==> src/rtl/score_keeper_if.sv <==
// rtl/score_keeper_if.sv - score_keeper game-event and score/serve signal bundle
interface score_keeper_if;
    logic       frame_tick;
    logic       ball_out_left;
    logic       ball_out_right;
    logic       start;
    logic [3:0] score_l;
    logic [3:0] score_r;
    logic       serve;
    logic       serve_dir;
    logic       ball_hold;
    logic       game_over;
    logic       winner;

    modport master (
        output frame_tick, ball_out_left, ball_out_right, start,
        input  score_l, score_r, serve, serve_dir, ball_hold, game_over, winner
    );

    modport slave (
        input  frame_tick, ball_out_left, ball_out_right, start,
        output score_l, score_r, serve, serve_dir, ball_hold, game_over, winner
    );
endinterface

==> src/rtl/score_keeper.sv <==
// rtl/score_keeper.sv - per-player scoring, post-goal serve pause and match end
module score_keeper #(
    parameter int WIN_SCORE    = 9,
    parameter int PAUSE_FRAMES = 60,
    parameter int FRAME_W      = 6
) (
    input  logic          clock,
    input  logic          reset_n,
    score_keeper_if.slave sk
);
    typedef enum logic [1:0] {IDLE, PLAY, PAUSE, GAME_OVER} state_t;

    localparam logic [3:0]         WIN4       = 4'(WIN_SCORE);
    localparam logic [FRAME_W-1:0] LAST_FRAME = FRAME_W'(PAUSE_FRAMES - 1);

    state_t             state_q, state_d;
    logic [3:0]         score_l_q, score_l_d, score_r_q, score_r_d;
    logic               serve_q, serve_d, serve_dir_q, serve_dir_d;
    logic               ball_hold_q, ball_hold_d, game_over_q, game_over_d;
    logic               winner_q, winner_d, armed_q, armed_d;
    logic [FRAME_W-1:0] cnt_q, cnt_d;
    logic               out_l_s_q, out_l_p_q, out_r_s_q, out_r_p_q;

    logic       goal_left_player, goal_right_player;
    logic [3:0] inc_l, inc_r;

    // Ball leaving the right edge credits the left player and vice versa.
    assign goal_left_player  = out_r_s_q & ~out_r_p_q;
    assign goal_right_player = out_l_s_q & ~out_l_p_q;
    assign inc_l             = score_l_q + 4'd1;
    assign inc_r             = score_r_q + 4'd1;

    always_comb begin
        state_d     = state_q;
        score_l_d   = score_l_q;
        score_r_d   = score_r_q;
        serve_d     = 1'b0;
        serve_dir_d = serve_dir_q;
        ball_hold_d = ball_hold_q;
        game_over_d = game_over_q;
        winner_d    = winner_q;
        armed_d     = armed_q;
        cnt_d       = cnt_q;
        case (state_q)
            IDLE: begin
                ball_hold_d = 1'b1;
                if (sk.start) begin
                    score_l_d   = 4'd0;
                    score_r_d   = 4'd0;
                    serve_d     = 1'b1;
                    serve_dir_d = 1'b0;
                    ball_hold_d = 1'b0;
                    state_d     = PLAY;
                end
            end
            PLAY: begin
                ball_hold_d = 1'b0;
                if (goal_left_player) begin
                    score_l_d   = inc_l;
                    ball_hold_d = 1'b1;
                    if (inc_l == WIN4) begin
                        winner_d    = 1'b0;
                        game_over_d = 1'b1;
                        armed_d     = 1'b0;
                        state_d     = GAME_OVER;
                    end else begin
                        serve_dir_d = 1'b1;
                        cnt_d       = '0;
                        state_d     = PAUSE;
                    end
                end else if (goal_right_player) begin
                    score_r_d   = inc_r;
                    ball_hold_d = 1'b1;
                    if (inc_r == WIN4) begin
                        winner_d    = 1'b1;
                        game_over_d = 1'b1;
                        armed_d     = 1'b0;
                        state_d     = GAME_OVER;
                    end else begin
                        serve_dir_d = 1'b0;
                        cnt_d       = '0;
                        state_d     = PAUSE;
                    end
                end
            end
            PAUSE: begin
                ball_hold_d = 1'b1;
                if (sk.frame_tick) begin
                    if (cnt_q == LAST_FRAME) begin
                        serve_d     = 1'b1;
                        ball_hold_d = 1'b0;
                        state_d     = PLAY;
                    end else begin
                        cnt_d = cnt_q + FRAME_W'(1);
                    end
                end
            end
            GAME_OVER: begin
                ball_hold_d = 1'b1;
                game_over_d = 1'b1;
                // A button already held at match end must be released before it can restart.
                if (!sk.start) begin
                    armed_d = 1'b1;
                end else if (armed_q) begin
                    score_l_d   = 4'd0;
                    score_r_d   = 4'd0;
                    serve_d     = 1'b1;
                    serve_dir_d = 1'b0;
                    ball_hold_d = 1'b0;
                    game_over_d = 1'b0;
                    armed_d     = 1'b0;
                    state_d     = PLAY;
                end
            end
            default: state_d = IDLE;
        endcase
    end

    always_ff @(posedge clock or negedge reset_n) begin
        if (!reset_n) begin
            state_q     <= IDLE;
            score_l_q   <= 4'd0;
            score_r_q   <= 4'd0;
            serve_q     <= 1'b0;
            serve_dir_q <= 1'b0;
            ball_hold_q <= 1'b1;
            game_over_q <= 1'b0;
            winner_q    <= 1'b0;
            armed_q     <= 1'b0;
            cnt_q       <= '0;
            out_l_s_q   <= 1'b0;
            out_l_p_q   <= 1'b0;
            out_r_s_q   <= 1'b0;
            out_r_p_q   <= 1'b0;
        end else begin
            state_q     <= state_d;
            score_l_q   <= score_l_d;
            score_r_q   <= score_r_d;
            serve_q     <= serve_d;
            serve_dir_q <= serve_dir_d;
            ball_hold_q <= ball_hold_d;
            game_over_q <= game_over_d;
            winner_q    <= winner_d;
            armed_q     <= armed_d;
            cnt_q       <= cnt_d;
            out_l_s_q   <= sk.ball_out_left;
            out_l_p_q   <= out_l_s_q;
            out_r_s_q   <= sk.ball_out_right;
            out_r_p_q   <= out_r_s_q;
        end
    end

    assign sk.score_l   = score_l_q;
    assign sk.score_r   = score_r_q;
    assign sk.serve     = serve_q;
    assign sk.serve_dir = serve_dir_q;
    assign sk.ball_hold = ball_hold_q;
    assign sk.game_over = game_over_q;
    assign sk.winner    = winner_q;
endmodule

==> src/flat_wrapper.sv <==
// flat-port wrapper written by rule: the top's interface ports become plain ports
module score_keeper_flat 
#(
    parameter int WIN_SCORE    = 9,
    parameter int PAUSE_FRAMES = 60,
    parameter int FRAME_W      = 6
)
  (clock, reset_n, sk_frame_tick, sk_ball_out_left, sk_ball_out_right, sk_start, sk_score_l, sk_score_r, sk_serve, sk_serve_dir, sk_ball_hold, sk_game_over, sk_winner);
  score_keeper_if sk_i ();
  input  logic clock;
  input  logic reset_n;
  input wire logic [$bits(sk_i.frame_tick)-1:0] sk_frame_tick;
  input wire logic [$bits(sk_i.ball_out_left)-1:0] sk_ball_out_left;
  input wire logic [$bits(sk_i.ball_out_right)-1:0] sk_ball_out_right;
  input wire logic [$bits(sk_i.start)-1:0] sk_start;
  output wire logic [$bits(sk_i.score_l)-1:0] sk_score_l;
  output wire logic [$bits(sk_i.score_r)-1:0] sk_score_r;
  output wire logic [$bits(sk_i.serve)-1:0] sk_serve;
  output wire logic [$bits(sk_i.serve_dir)-1:0] sk_serve_dir;
  output wire logic [$bits(sk_i.ball_hold)-1:0] sk_ball_hold;
  output wire logic [$bits(sk_i.game_over)-1:0] sk_game_over;
  output wire logic [$bits(sk_i.winner)-1:0] sk_winner;
  assign sk_i.frame_tick = sk_frame_tick;
  assign sk_i.ball_out_left = sk_ball_out_left;
  assign sk_i.ball_out_right = sk_ball_out_right;
  assign sk_i.start = sk_start;
  assign sk_score_l = sk_i.score_l;
  assign sk_score_r = sk_i.score_r;
  assign sk_serve = sk_i.serve;
  assign sk_serve_dir = sk_i.serve_dir;
  assign sk_ball_hold = sk_i.ball_hold;
  assign sk_game_over = sk_i.game_over;
  assign sk_winner = sk_i.winner;
  score_keeper #(.WIN_SCORE(WIN_SCORE), .PAUSE_FRAMES(PAUSE_FRAMES), .FRAME_W(FRAME_W)) u_core (.clock(clock), .reset_n(reset_n), .sk(sk_i));
endmodule
==> config.mk <==
export PLATFORM = ihp-sg13g2
export DESIGN_NAME = score_keeper_flat
export DESIGN_NICKNAME = d
export VERILOG_FILES = /design/src/rtl/score_keeper_if.sv /design/src/rtl/score_keeper.sv /design/src/flat_wrapper.sv
export SDC_FILE = /design/constraint.sdc
export NUM_CORES = 1
export LEC_CHECK = 0
export BUFFER_PORTS_ARGS = -buffer_cell sg13g2_buf_1
export CAP_MARGIN = 0
export CORE_UTILIZATION = 51
export CTS_CLUSTER_DIAMETER = 150
export DETAILED_ROUTE_END_ITERATION = 7
export PLACE_DENSITY = 0.86
export SLEW_MARGIN = 10
export SYNTH_ARGS = -nofsm -noshare
export SYNTH_HDL_FRONTEND = slang
export SYNTH_SLANG_ARGS = --single-unit
==> constraint.sdc <==
create_clock -name clock -period 1.1 [get_ports clock]
set_input_delay 0.22 -clock clock [delete_from_list [all_inputs] [get_ports clock]]
set_output_delay 0.22 -clock clock [all_outputs]
set_load 0.01 [all_outputs]
---- Word-level counts from Yosys, hierarchy flattened ----
Cells that the tools add are included.
word-level totals
  register bits after elaboration ......... 26
  latch bits .............................. 0
  memory bits (writable) .................. 0
  memory bits (read-only) ................. 0
  input bits .............................. 6
  output and inout bits ................... 13
  logic and storage cells ................. 113
  memories kept ........................... 0
cells by class
  add/sub/neg operators ................... 3
  multiply operators ...................... 0
  div/mod/pow operators ................... 0
  magnitude comparators ................... 0
  equal/unequal tests ..................... 21
  shift-type cells ........................ 0
  multiplexer cells ....................... 58
  bitwise gates (word level) .............. 4
  reduce and logical (&&, ||, !) cells .... 13
operators by type and width
  kind                 count
  $mux 6               6
  $mux 1               30
  $mux 4               6
  $pmux 4 s3           2
  $reduce_and 6->1     3
  $mux 2               7
  $ne 2x2->1 const B   6
  $pmux 6 s2           1
  $add 4x1->4 const B  2
  $eq 4x4->1 const B   2
  $ne 2x1->1 const B   4
  $pmux 2 s4           1
  $reduce_and 4->1     2
  $reduce_bool 2->1    4
  $reduce_and 7->1     1
  $add 6x1->6 const B  1
  $eq 6x6->1 const B   1
  $ne 3x1->1 const B   2
  $ne 3x3->1 const B   2
  $pmux 1 s3           2
  $reduce_and 5->1     1
  $eq 2x2->1 const B   2
  $pmux 1 s2           2
  $pmux 1 s4           1
  6 further kinds      8

---- Longest topological paths before layout ----
Gate-level depths: netlist (run 1).
  depth after elaboration ................. 6
  gate-level depth with buffers ........... 6
  depth with buffers taken out ............ 5

---- Worst setup path before layout (run 1) ----
OpenSTA, ideal clock, no wires.
  path kind ............................... register to register
  start ................................... register u_core.state_q[1]
  end ..................................... register u_core.armed_q
  library setup time ...................... 0.119 ns
  arrival time ............................ 0.865 ns
  data required time ...................... 0.981 ns
  slack ................................... 0.116 ns
  stages on the path, launching flop included .. 6
  path buffers ............................ 0
  period minus slack after synthesis ...... 0.984 ns
  cells stage by stage .................... dfrbpq_1 -> nor2b_2 -> nand4_1 -> a221oi_1 -> o21ai_1 -> a21o_1
between the ends
  longest elaborated chain between the ends .. 3
  elaborated cells on any way between the ends .. 8
  classes of those cells .................. 5 x eq/ne; 1 x mux; 2 x reduce/logical
RTL lines
  element                                          RTL line             RTL
  start, declared                                  score_keeper.sv:16   state_t state_q, state_d;
  start signal, assigned                           score_keeper.sv:136  state_q <= state_d;
  $eq 2x1->1 / $eq 2x2->1 (equally long branches)  score_keeper.sv:44   case (state_q)
  $ne 3x3->1 (no line) (tied with other cells)     -
  $reduce_and 4->1 (no line)                       -
  end signal, assigned                             score_keeper.sv:144  armed_q <= armed_d;
  end, declared                                    score_keeper.sv:20   logic winner_q, winner_d, armed_q, armed_d;
Parallel ways exist; a longest one is shown, timed or not.
A chain may end at the register's enable or synchronous reset.

---- Worst setup path in the final report (run 1) ----
  start ................................... register u_core.state_q[0]
  end ..................................... register u_core.armed_q
The elaborated chain is that of the path after synthesis.

==> run summary, run 1 <==
Non-filler instance count after layout -> 202
Maximum clock path buffer count -> 2
Most frequent cells in the layout -> 40 x buf_1, 26 x dfrbpq_1, 20 x o21ai_1, 16 x a21oi_1
Hold Crit Endpoint -> u_core.out_l_s_q
Wire per inst -> 23.0 µm
Worst Hold Class -> input pin to flip-flop
Ports -> 19
Die span in y -> 103 µm
CTS tree -> done
Commonest non-fill, non-tap cell in the layout -> buf_1
Well-Tap Cells -> 0
Detailed Route Iter0 Violations -> 106
TritonCTS Buffers -> 5
Data arrival time of the critical path -> 1.20 ns
RSZ-0062 raised after global routing -> yes
Global placer's final weighted congestion -> 0.457
Syn_nets -> 156
Final Power -> 3170 µW
Switch Pwr -> 983 µW
Routed via count -> 1287
Hold path depth -> 1
Worst path max stage delay -> 0.21 ns
Final instance area -> 0.00280 mm²
Vias in the first global route -> 1233
Comb pwr share -> 33.0%
Mapped Area -> 0.00236 mm²
Internal power -> 2180 µW
Detail Route Antenna Nets -> 0
Yosys Warn Count -> 1
Pre-antenna DRT Iters -> 4
Fin crit period -> 1.10 ns
WL Metal4 -> 283 µm
Initial antenna violation count -> 0
Placed Area -> 0.00264 mm²
Crit start category -> flip-flop
Status -> completed
Placement Rows -> 17
Final Skew -> 0.0133 ns
Reg-to-Reg Start -> u_core.state_q[0]
Sequential Power Share -> 57.7%
Slew Limit Fails -> 0
NumNets Final -> 208
Metal2 Wirelength -> 2550 µm
Root Buffer -> buf_2
Final Hold Viols -> 0
Total wire length -> 4650 µm
Filler Cell Count -> 239
WP data required -> 1.20 ns
Worst R2R Setup Slack -> 0.005 ns
Die ar. -> 0.0106 mm²
Switch share -> 31.0%
Grt ovf -> 0
Hold-fix buffers, CTS -> 0
Cell leakage power -> 0.107 µW
Seq cells post-synth -> 26
Top routing layer in use -> Metal4
Area grow syn2layout -> 18.6%
Share of layout cells above drive strength 1 -> 11.9%
Core footprint -> 0.00435 mm²
Global-route wire length before repair -> 7390 µm
Diode count -> 0
Max-fanout violation count -> 0
Clock power frac -> 9.3%
Crit path cell chain -> nor2b_2, buf_2, nand2_1, a221oi_1, o21ai_1, a21o_1
Fin crit share -> 99.6%
Post-DP HPWL -> 3410 µm
Clock sinks -> 26
Peak VDD IR -> 13700 µV
Wire length on Metal3 -> 1820 µm
Avg Inst Size Synth -> 15.7 µm²
Cell count after placement -> 189
HP Start -> sk_ball_out_left
Max frequency -> 0.913 GHz
Register area share after synthesis -> 54.0%
Yosys cell types -> 24
Die Width -> 103 µm
Via density -> 6.37
Max_cap viols -> 0
Clock latency on the worst-skew pair -> 0.22 ns
Least-Margin Pin Slew -> 0.194 ns
Count of final setup violators -> 0
R2R depth -> 6
Port Buf Inserts -> 18
Total GRT Usage -> 6.27%
Crit Path Category -> flip-flop to flip-flop
H-tree depth -> 2
Clk slew on worst S/H paths -> 0.08 ns
Mapped Cells -> 150
Nature of the critical path endpoint -> flip-flop
Worst flop-to-flop path endpoint -> u_core.armed_q
Rel. slew slack -> 92.3%
Power density over the cells -> 1130 mW/mm²
CP max stage cell -> dfrbpq_1
Starting Density -> 54.2%
# DRC -> 0
CP Max Fanout -> 5
Largest net degree at the start of global routing -> 9
Crit path launch -> u_core.state_q[0]
cell families (layout without fill, tap and decap cells):
logic type	after synthesis	in the layout	share of synthesized area, %
buf+inv	16	68	3.85
simple gates	60	60	21.9
mux	1	1	0.769
flops	26	26	54.0
compound gates	47	47	19.5
power by group through the flow:
stage / sequential (µW) / combinational (µW) / clock [µW]
after floorplan: 1880 / 530 / 0
after global placement: 1830 / 883 / 0
after detailed placement: 1850 / 937 / 0
after CTS: 1820 / 972 / 304
after global routing: 1850 / 1170 / 336
final: 1830 / 1050 / 294
through the flow:
step | util, % | setup WS, ns | setup TNS (ns) | hold WS [ns]
after floorplan | - | 0.116 | 0 | 0.193
after global placement | 60.7 | 0.0256 | 0 | 0.200
after detailed placement | 60.7 | -0.00584 | -0.00584 | 0.214
after CTS | 62.7 | 0.00891 | 0 | 0.0599
after global routing | 64.3 | -0.0801 | -0.718 | 0.0364
final | 64.3 | 0.00471 | 0 | 0.0693
synth_stat cells (all sizes together):
cell type | n | area, µm²
nand2 | 16 | 116
a21o | 3 | 38.1
and4 | 1 | 14.5
or2 | 2 | 18.1
or4 | 1 | 14.5
a21oi | 19 | 178
mux2 | 1 | 18.1
a221oi | 2 | 29.0
nand3 | 6 | 54.4
buf | 1 | 9.07
nand4 | 1 | 10.9
nor3 | 4 | 43.5
nor2b | 3 | 30.8
nand2b | 6 | 54.4
dfrbpq | 26 | 1270
nor4 | 2 | 21.8
o21ai | 20 | 181
nor2 | 14 | 102
and2 | 4 | 36.3
inv | 15 | 81.6
a22oi | 3 | 32.5
worst max-delay path, delay by kind of cell (launching register included):
kind | cells | cell delay [ns]
DFF | 1 | 0.21
and+or+nand+nor | 2 | 0.20
buffers and inverters | 1 | 0.11
AOI/OAI and AO/OA | 3 | 0.45
per-layer routing:
layer | vias up | track usage, %
Metal1 | 640 | -
Metal2 | 589 | 17.9
Metal3 | 58 | 8.49
Metal4 | 0 | 0
Metal5 | - | 0
how the worst max path moves through the flow:
stage / to
after CTS: u_core.armed_q
final: u_core.armed_q
after floorplan: u_core.armed_q
after global placement: u_core.sk.score_l[3]
after global routing: u_core.sk.game_over
after detailed placement: u_core.sk.score_l[3]
sequential cells by signal, indices dropped and copies added, names as in the netlist:
name / flops
u_core.out_r_s_q: 1
u_core.sk.serve: 1
u_core.sk.winner: 1
u_core.cnt_q: 6
u_core.state_q: 2
u_core.sk.score_r: 4
u_core.sk.score_l: 4
u_core.sk.game_over: 1
u_core.out_r_p_q: 1
u_core.sk.ball_hold: 1
u_core.out_l_s_q: 1
u_core.armed_q: 1
u_core.out_l_p_q: 1
u_core.sk.serve_dir: 1
area by class of cell:
class	instances	area [µm²]	share of cell area, %
Multi-Input combinational cell	108	1040	37.1
Clock buffer	5	45.4	1.62
Timing Repair Buffer	46	345	12.3
Sequential cell	26	1270	45.5
Inverter	15	85.3	3.05
Clock inverter	2	10.9	0.389
what timing repair did:
item,CTS,global route
setup buffers,3,3
setup endpoints to repair,6,21
gates resized for setup,1,12
hold endpoints to repair,0,0
pin swaps,5,8
Note: power is estimated with default switching activity, not from simulation.
==> run 2, diff against run 1 <==
--- a/config.mk
+++ b/config.mk
@@ -7,10 +7,13 @@
 export LEC_CHECK = 0
 export BUFFER_PORTS_ARGS = -buffer_cell sg13g2_buf_1
 export CAP_MARGIN = 0
-export CORE_UTILIZATION = 51
+export CORE_UTILIZATION = 52
+export CTS_BUF_LIST = sg13g2_buf_4 sg13g2_buf_8
 export CTS_CLUSTER_DIAMETER = 150
 export DETAILED_ROUTE_END_ITERATION = 7
-export PLACE_DENSITY = 0.86
+export MAX_ROUTING_LAYER = Metal4
+export PLACE_DENSITY = 0.87
+export SETUP_SLACK_MARGIN = 0.05
 export SLEW_MARGIN = 10
 export SYNTH_ARGS = -nofsm -noshare
 export SYNTH_HDL_FRONTEND = slang
==> run 2 against run 1 <==
Against the previous run: the flow now finishes with violations (negative setup slack); sequential cell count unchanged; die area shrank 1.3%; worst setup slack got worse by 0.17 ns; cell area grew 2.7%; cell count rose by 2.5%; utilization rose by 2.7 points; clock power increased by 24%; power rose by 4.6%; hold slack gained 0.026 ns; non-clock buffer count increased by 5.
==> run summary, run 2 (synthesis gave the netlist of run 1 again) <==
Status -> finished, violations left
Violated checks -> negative setup slack
Count of final setup violators -> 11 (+11)
Starting Density -> 55.0% (+0.78 points)
# DRC -> 0 (unchanged)
Global placer's final weighted congestion -> 0.589 (+29%)
Data arrival time of the critical path -> 1.34 ns (+0.14 ns)
CTS tree -> done
CP Max Fanout -> 3 (-2)
Nature of the critical path endpoint -> flip-flop
Most frequent cells in the layout -> 42 x buf_1, 25 x dfrbpq_1, 20 x o21ai_1, 16 x inv_1
Hold-fix buffers, CTS -> 0 (unchanged)
Largest net degree at the start of global routing -> 9 (unchanged)
Register cell area after layout -> 0.00128 mm² (+0.14%)
TritonCTS Buffers -> 5 (unchanged)
Final WS setup -> -0.162 ns (-0.167 ns)
Cell count after placement -> 189 (unchanged)
Routed via count -> 1308 (+1.6%)
Rel. slew slack -> 89.3% (-3.0 points)
Die span in y -> 102 µm (-0.64%)
Crit start category -> flip-flop
Final Skew -> 0.00657 ns (-0.00675 ns)
Max-fanout violation count -> 0 (unchanged)
Max_cap viols -> 0 (unchanged)
Core footprint -> 0.00429 mm² (-1.4%)
Clock latency on the worst-skew pair -> 0.20 ns (-0.02 ns)
Wire per inst -> 21.9 µm (-4.6%)
Diode count -> 0 (unchanged)
Max reg flops -> 6 (unchanged)
WP data required -> 1.18 ns (-0.02 ns)
Initial antenna violation count -> 0 (unchanged)
Crit Path Category -> flip-flop to flip-flop
Total GRT Usage -> 8.57% (+2.3 points)
Total wire length -> 4540 µm (-2.2%)
Biggest register -> u_core.cnt_q
Non-filler instance count after layout -> 207 (+2.5%)
H-tree depth -> 2 (unchanged)
Grt ovf -> 0 (unchanged)
Ports -> 19 (unchanged)
Detail Route Antenna Nets -> 0 (unchanged)
Filler Cell Count -> 197 (-18%)
Final Hold Viols -> 0 (unchanged)
Clk slew on worst S/H paths -> 0.05 ns (-0.03 ns)
Peak VDD IR -> 9260 µV (-32%)
Area grow syn2layout -> 21.8%
Share of layout cells above drive strength 1 -> 13.5% (+1.6 points)
Cell leakage power -> 0.106 µW (-1.4%)
Detailed Route Iter0 Violations -> 186 (+75%)
Maximum clock path buffer count -> 2 (unchanged)
Post-DP HPWL -> 3240 µm (-4.9%)
Final Power -> 3310 µW (+4.6%)
Global-route wire length before repair -> 7210 µm (-2.5%)
Fin crit period -> 1.26 ns (+0.167 ns)
Pre-antenna DRT Iters -> 4 (unchanged)
Well-Tap Cells -> 0 (unchanged)
CP max stage cell -> a221oi_1
Vias in the first global route -> 1236 (+0.24%)
Pre-CTS setup slack -> -0.0163 ns (-0.0104 ns)
Root Buffer -> buf_4
Die Width -> 102 µm (-0.64%)
Clock sinks -> 26 (unchanged)
Least-Margin Pin Slew -> 0.269 ns (+0.0749 ns)
Port Buf Inserts -> 18 (unchanged)
Power density over the cells -> 1150 mW/mm² (+1.9%)
Slew Limit Fails -> 0 (unchanged)
Max frequency -> 0.793 GHz (-13%)
RSZ-0062 raised after global routing -> yes
NumNets Final -> 213 (+2.4%)
Multi-input gate area in the final layout -> 0.00104 mm² (+0.52%)
Fin crit share -> 115% (+15 points)
Commonest non-fill, non-tap cell in the layout -> buf_1
Via density -> 6.32 (-0.82%)
Crit path cell chain -> nor2b_2, nand4_1, a221oi_1, o21ai_1, a21o_1
Die ar. -> 0.0105 mm² (-1.3%)
Worst path max stage delay -> 0.28 ns (+0.07 ns)
Worst Hold Class -> input pin to flip-flop
Placement Rows -> 17 (unchanged)
-- run 2: worst max-delay path: cells and delay by family (launching register included) --
family           cells  cell delay, ns
AO/OA/AOI/OAI        3            0.54
AND/OR/NAND/NOR      2            0.40
flip-flops           1            0.19
-- run 2: cell type report --
class | count | share of cell area, %
Sequential cell | 26 | 44.4
Multi-Input combinational cell | 108 | 36.3
Timing Repair Buffer | 51 | 13.5
Inverter | 15 | 2.91
Clock buffer | 5 | 2.53
Clock inverter | 2 | 0.379
-- run 2: through the flow --
stage	TNS [ns]	util, %	cell area [µm²]	hold WS (ns)
after floorplan	0	-	2360	0.193
after global placement	0	61.7	2640	0.200
after detailed placement	-0.0197	61.7	2640	0.198
after CTS	0	64.5	2770	0.0894
after global routing	-1.68	67.0	2870	0.0849
final	-0.965	67.0	2870	0.0957
-- run 2: metal layers --
| layer | GRT usage (%) | vias to the layer above | wire length (µm) |
|---|---|---|---|
| Metal4 | 0.326 | 0 | 383 |
| Metal2 | 16.7 | 591 | 2360 |
| Metal1 | - | 649 | - |
| Metal3 | 8.63 | 68 | 1800 |
| Metal5 | - | - | 0 |
-- run 2: power breakdown --
part / switching, µW / internal (µW)
clock: 193 / 173
sequential: 139 / 1710
combinational: 671 / 431
total: 1000 / 2310
-- run 2: timing repair --
action / 4_1_cts / 5_1_grt
endpoints found under the setup margin: 13 / 19
setup buffers: 3 / 8
resized for setup: 3 / 13
pin swaps: 3 / 9
-- run 2: path summary, 6_finish.rpt --
path | from | to | slack, ns | depth (start not counted)
worst max-delay path | u_core.state_q[0] | u_core.armed_q | -0.16 | 5
worst min-delay path | sk_ball_out_right | u_core.out_r_s_q | 0.1 | 1
worst max register to register | u_core.state_q[0] | u_core.armed_q | -0.16 | 5
worst min register to register | u_core.out_l_s_q | u_core.out_l_p_q | 0.22 | 0
max in group asynchronous | reset_n | u_core.cnt_q[2] | 0.57 | 2
min in group asynchronous | reset_n | u_core.sk.score_r[3] | 0.27 | 1
==> run 3, diff against run 2 <==
--- a/config.mk
+++ b/config.mk
@@ -5,6 +5,7 @@
 export SDC_FILE = /design/constraint.sdc
 export NUM_CORES = 1
 export LEC_CHECK = 0
+export ABC_AREA = 1
 export BUFFER_PORTS_ARGS = -buffer_cell sg13g2_buf_1
 export CAP_MARGIN = 0
 export CORE_UTILIZATION = 52
==> run 3 against run 2 <==
Against the previous run: the run now ends clean; utilization grew 0.80 points; sequential share of layout area down 0.15 points; synthesized cell count increased by 5.3%; via count shrank 1.4%; clock power barely moved; non-clock buffer count grew 3; power shrank 2.5%; critical endpoint is now u_core.cnt_q[0]; largest cell class unchanged; highest routed layer unchanged.
==> run summary, run 3 <==
Status -> completed
Max reg flops -> 6 (unchanged)
Synth top area cells -> dfrbpq_1 54%, nand2_1 11%, nand3_1 6.6%
Syn_nets -> 164 (+5.1%)
Pre-antenna DRT Iters -> 6 (+2)
Initial antenna violation count -> 0 (unchanged)
TritonCTS Buffers -> 5 (unchanged)
Peak VDD IR -> 8970 µV (-3.1%)
Clock sinks -> 26 (unchanged)
Biggest register -> u_core.cnt_q
Root Buffer -> buf_4
H-tree depth -> 2 (unchanged)
Maximum clock path buffer count -> 2 (unchanged)
Most Crowded Layer GR -> Metal2
Yosys cell types -> 23 (-4.2%)
Cell count after placement -> 188 (-0.53%)
Mapped Area -> 0.00235 mm² (-0.23%)
Die ar. -> 0.0105 mm² (-0.16%)
Ports -> 19 (unchanged)
Nature of the critical path endpoint -> flip-flop
Detailed Route Iter0 Violations -> 111 (-40%)
Routing usage on Metal2 -> 15.2% (-1.5 points)
Max-fanout violation count -> 0 (unchanged)
Data arrival time of the critical path -> 1.13 ns (-0.21 ns)
Multi-input gate area in the final layout -> 991 µm² (-5.0%)
Crit start category -> flip-flop
Well-Tap Cells -> 0 (unchanged)
Final WS setup -> 0.0485 ns (+0.210 ns)
WP data required -> 1.18 ns (about the same)
Crit Path Category -> flip-flop to flip-flop
Power density over the cells -> 1110 mW/mm² (-3.6%)
Total wire length -> 4370 µm (-3.8%)
Simple-Gate Fraction of Synth Area -> 33.4% (+11 points)
Die Width -> 102 µm (about the same)
Post-synthesis xor/xnor area fraction -> 0% (unchanged)
Largest net degree at the start of global routing -> 9 (unchanged)
Count of final setup violators -> 0 (-11)
Final Hold Viols -> 0 (unchanged)
Filler Cell Count -> 216 (+9.6%)
Routed via count -> 1290 (-1.4%)
Mapped Cells -> 158 (+5.3%)
CP Max Fanout -> 5 (+2)
Global placer's final weighted congestion -> 0.582 (-1.2%)
Share of layout cells above drive strength 1 -> 18.3% (+4.7 points)
Cell leakage power -> 0.100 µW (-5.2%)
Mux cell area share after synthesis -> 0% (-0.77 points)
Most numerous cell in the Yosys netlist -> nand2_1
Fin crit period -> 1.05 ns (-0.210 ns)
Diode count -> 0 (unchanged)
Die span in y -> 102 µm (about the same)
Synthesized-area fraction occupied by ao, oa, aoi and oai cells -> 7.09% (-12 points)
Post-synth top area share -> 54.1% (+0.13 points)
Largest family of logic cells by synthesized area -> simple AND/OR/NAND/NOR gates
Dominant cell type by area after synthesis -> dfrbpq_1
Register cell area after layout -> 0.00129 mm² (+0.85%)
NumNets Final -> 225 (+5.6%)
Wire per inst -> 19.9 µm (-9.1%)
Most frequent cells in the layout -> 48 x buf_1, 28 x nand2_1, 19 x inv_1, 19 x dfrbpq_1, 17 x nand3_1
Post-DP HPWL -> 3040 µm (-6.2%)
Total GRT Usage -> 7.74% (-0.83 points)
CTS tree -> done
Metal4 Usage GRT -> 0.516% (+0.19 points)
RSZ-0062 raised after global routing -> yes
Synth Flop Type -> dfrbpq_1
Register area share after synthesis -> 54.1% (+0.13 points)
Area grow syn2layout -> 23.5%
Fin crit share -> 95.6% (-19 points)
Detail Route Antenna Nets -> 0 (unchanged)
Vias in the first global route -> 1137 (-8.0%)
Rel. slew slack -> 91.4% (+2.1 points)
Least-Margin Pin Slew -> 0.215 ns (-0.0538 ns)
Placement Rows -> 17 (unchanged)
Hold-fix buffers, CTS -> 0 (unchanged)
Seq cells post-synth -> 26 (unchanged)
Setup TNS -> 0 ns (+0.965 ns)
Clock latency on the worst-skew pair -> 0.20 ns (about the same)
Pre-CTS setup slack -> -0.0157 ns (+0.000557 ns)
Worst Hold Class -> input pin to flip-flop
Final Skew -> 0.00755 ns (+0.000972 ns)
# DRC -> 0 (unchanged)
Via density -> 5.89 (-6.8%)
Clk slew on worst S/H paths -> 0.04 ns (about the same)
Commonest non-fill, non-tap cell in the layout -> buf_1
Slew Limit Fails -> 0 (unchanged)
Grt ovf -> 0 (unchanged)
Starting Density -> 54.9% (-0.13 points)
Max_cap viols -> 0 (unchanged)
Global-route wire length before repair -> 6400 µm (-11%)
Yosys Warn Count -> 1 (unchanged)
Avg Inst Size Synth -> 14.9 µm² (-5.3%)
Core footprint -> 0.00429 mm² (unchanged)
Post-synth top cells -> 36 x nand2_1, 26 x dfrbpq_1, 20 x inv_1, 17 x nand3_1, 14 x nor2_1
Port Buf Inserts -> 18 (unchanged)
Non-filler instance count after layout -> 219 (+5.8%)
Max frequency -> 0.951 GHz (+20%)
Metal3 usage -> 7.57% (-1.1 points)
==> run 3: power breakdown <==
| part | internal, µW | total, µW | switching, µW |
|---|---|---|---|
| combinational | 429 | 1050 | 622 |
| clock | 173 | 366 | 193 |
| sequential | 1680 | 1810 | 135 |
| total | 2280 | 3230 | 950 |
==> run 3: metrics by stage <==
stage,util (%),cell area (µm²),hold WS (ns),power (µW)
floorplan,-,2350,0.191,2350
CTS,63.5,2720,0.0960,3100
global placement,60.2,2580,0.197,2620
detailed placement,60.2,2580,0.200,2670
finish,67.8,2910,0.103,3230
global route,67.8,2910,0.0837,3420
==> run 3: cells by family after synthesis <==
logic type,count (synthesis)
buffers and inverters,22
flip-flops,26
AO/OA/AOI/OAI,17
AND/OR/NAND/NOR,93
==> run 3: per-layer routing <==
layer / routed length, µm / share of wire [%]
Metal2: 2460 / 56
Metal4: 280 / 6.4
Metal5: 0 / 0
Metal3: 1630 / 37
==> run 3: path summary, 6_finish.rpt <==
path | from | to | slack, ns | cells after the start
setup reg to reg | u_core.out_l_s_q | u_core.cnt_q[0] | 0.05 | 7
setup / recovery | u_core.out_l_s_q | u_core.cnt_q[0] | 0.05 | 7
hold / removal | sk_ball_out_right | u_core.out_r_s_q | 0.10 | 1
hold reg to reg | u_core.out_l_s_q | u_core.out_l_p_q | 0.21 | 0
max in group asynchronous | reset_n | u_core.sk.serve_dir | 0.51 | 3
min in group asynchronous | reset_n | u_core.sk.ball_hold | 0.23 | 1
==> run 3: area by class of cell <==
cell class / instances / share of cell area, %
multi-input cells: 110 / 34.1
clock inverters: 2 / 0.375
inverters: 22 / 4.56
clock buffers: 5 / 2.50
repair buffers: 54 / 14.2
flip-flops and latches: 26 / 44.3
==> run 3: timing repair <==
| item | in CTS | in global routing |
|---|---|---|
| pin swaps | 3 | 7 |
| setup buffers | 5 | 19 |
| setup endpoints to repair | 17 | 19 |
| gates resized for setup | 9 | 13 |
==> run 3: worst max-delay path, cell delays in order (launching register included) <==
cell and delay, ns:
dfrbpq_1 0.18, nor2b_1 0.11, nand2b_1 0.11, nand2_1 0.09, a22oi_1 0.16, buf_2 0.15
nand3_1 0.09, nand2_1 0.05
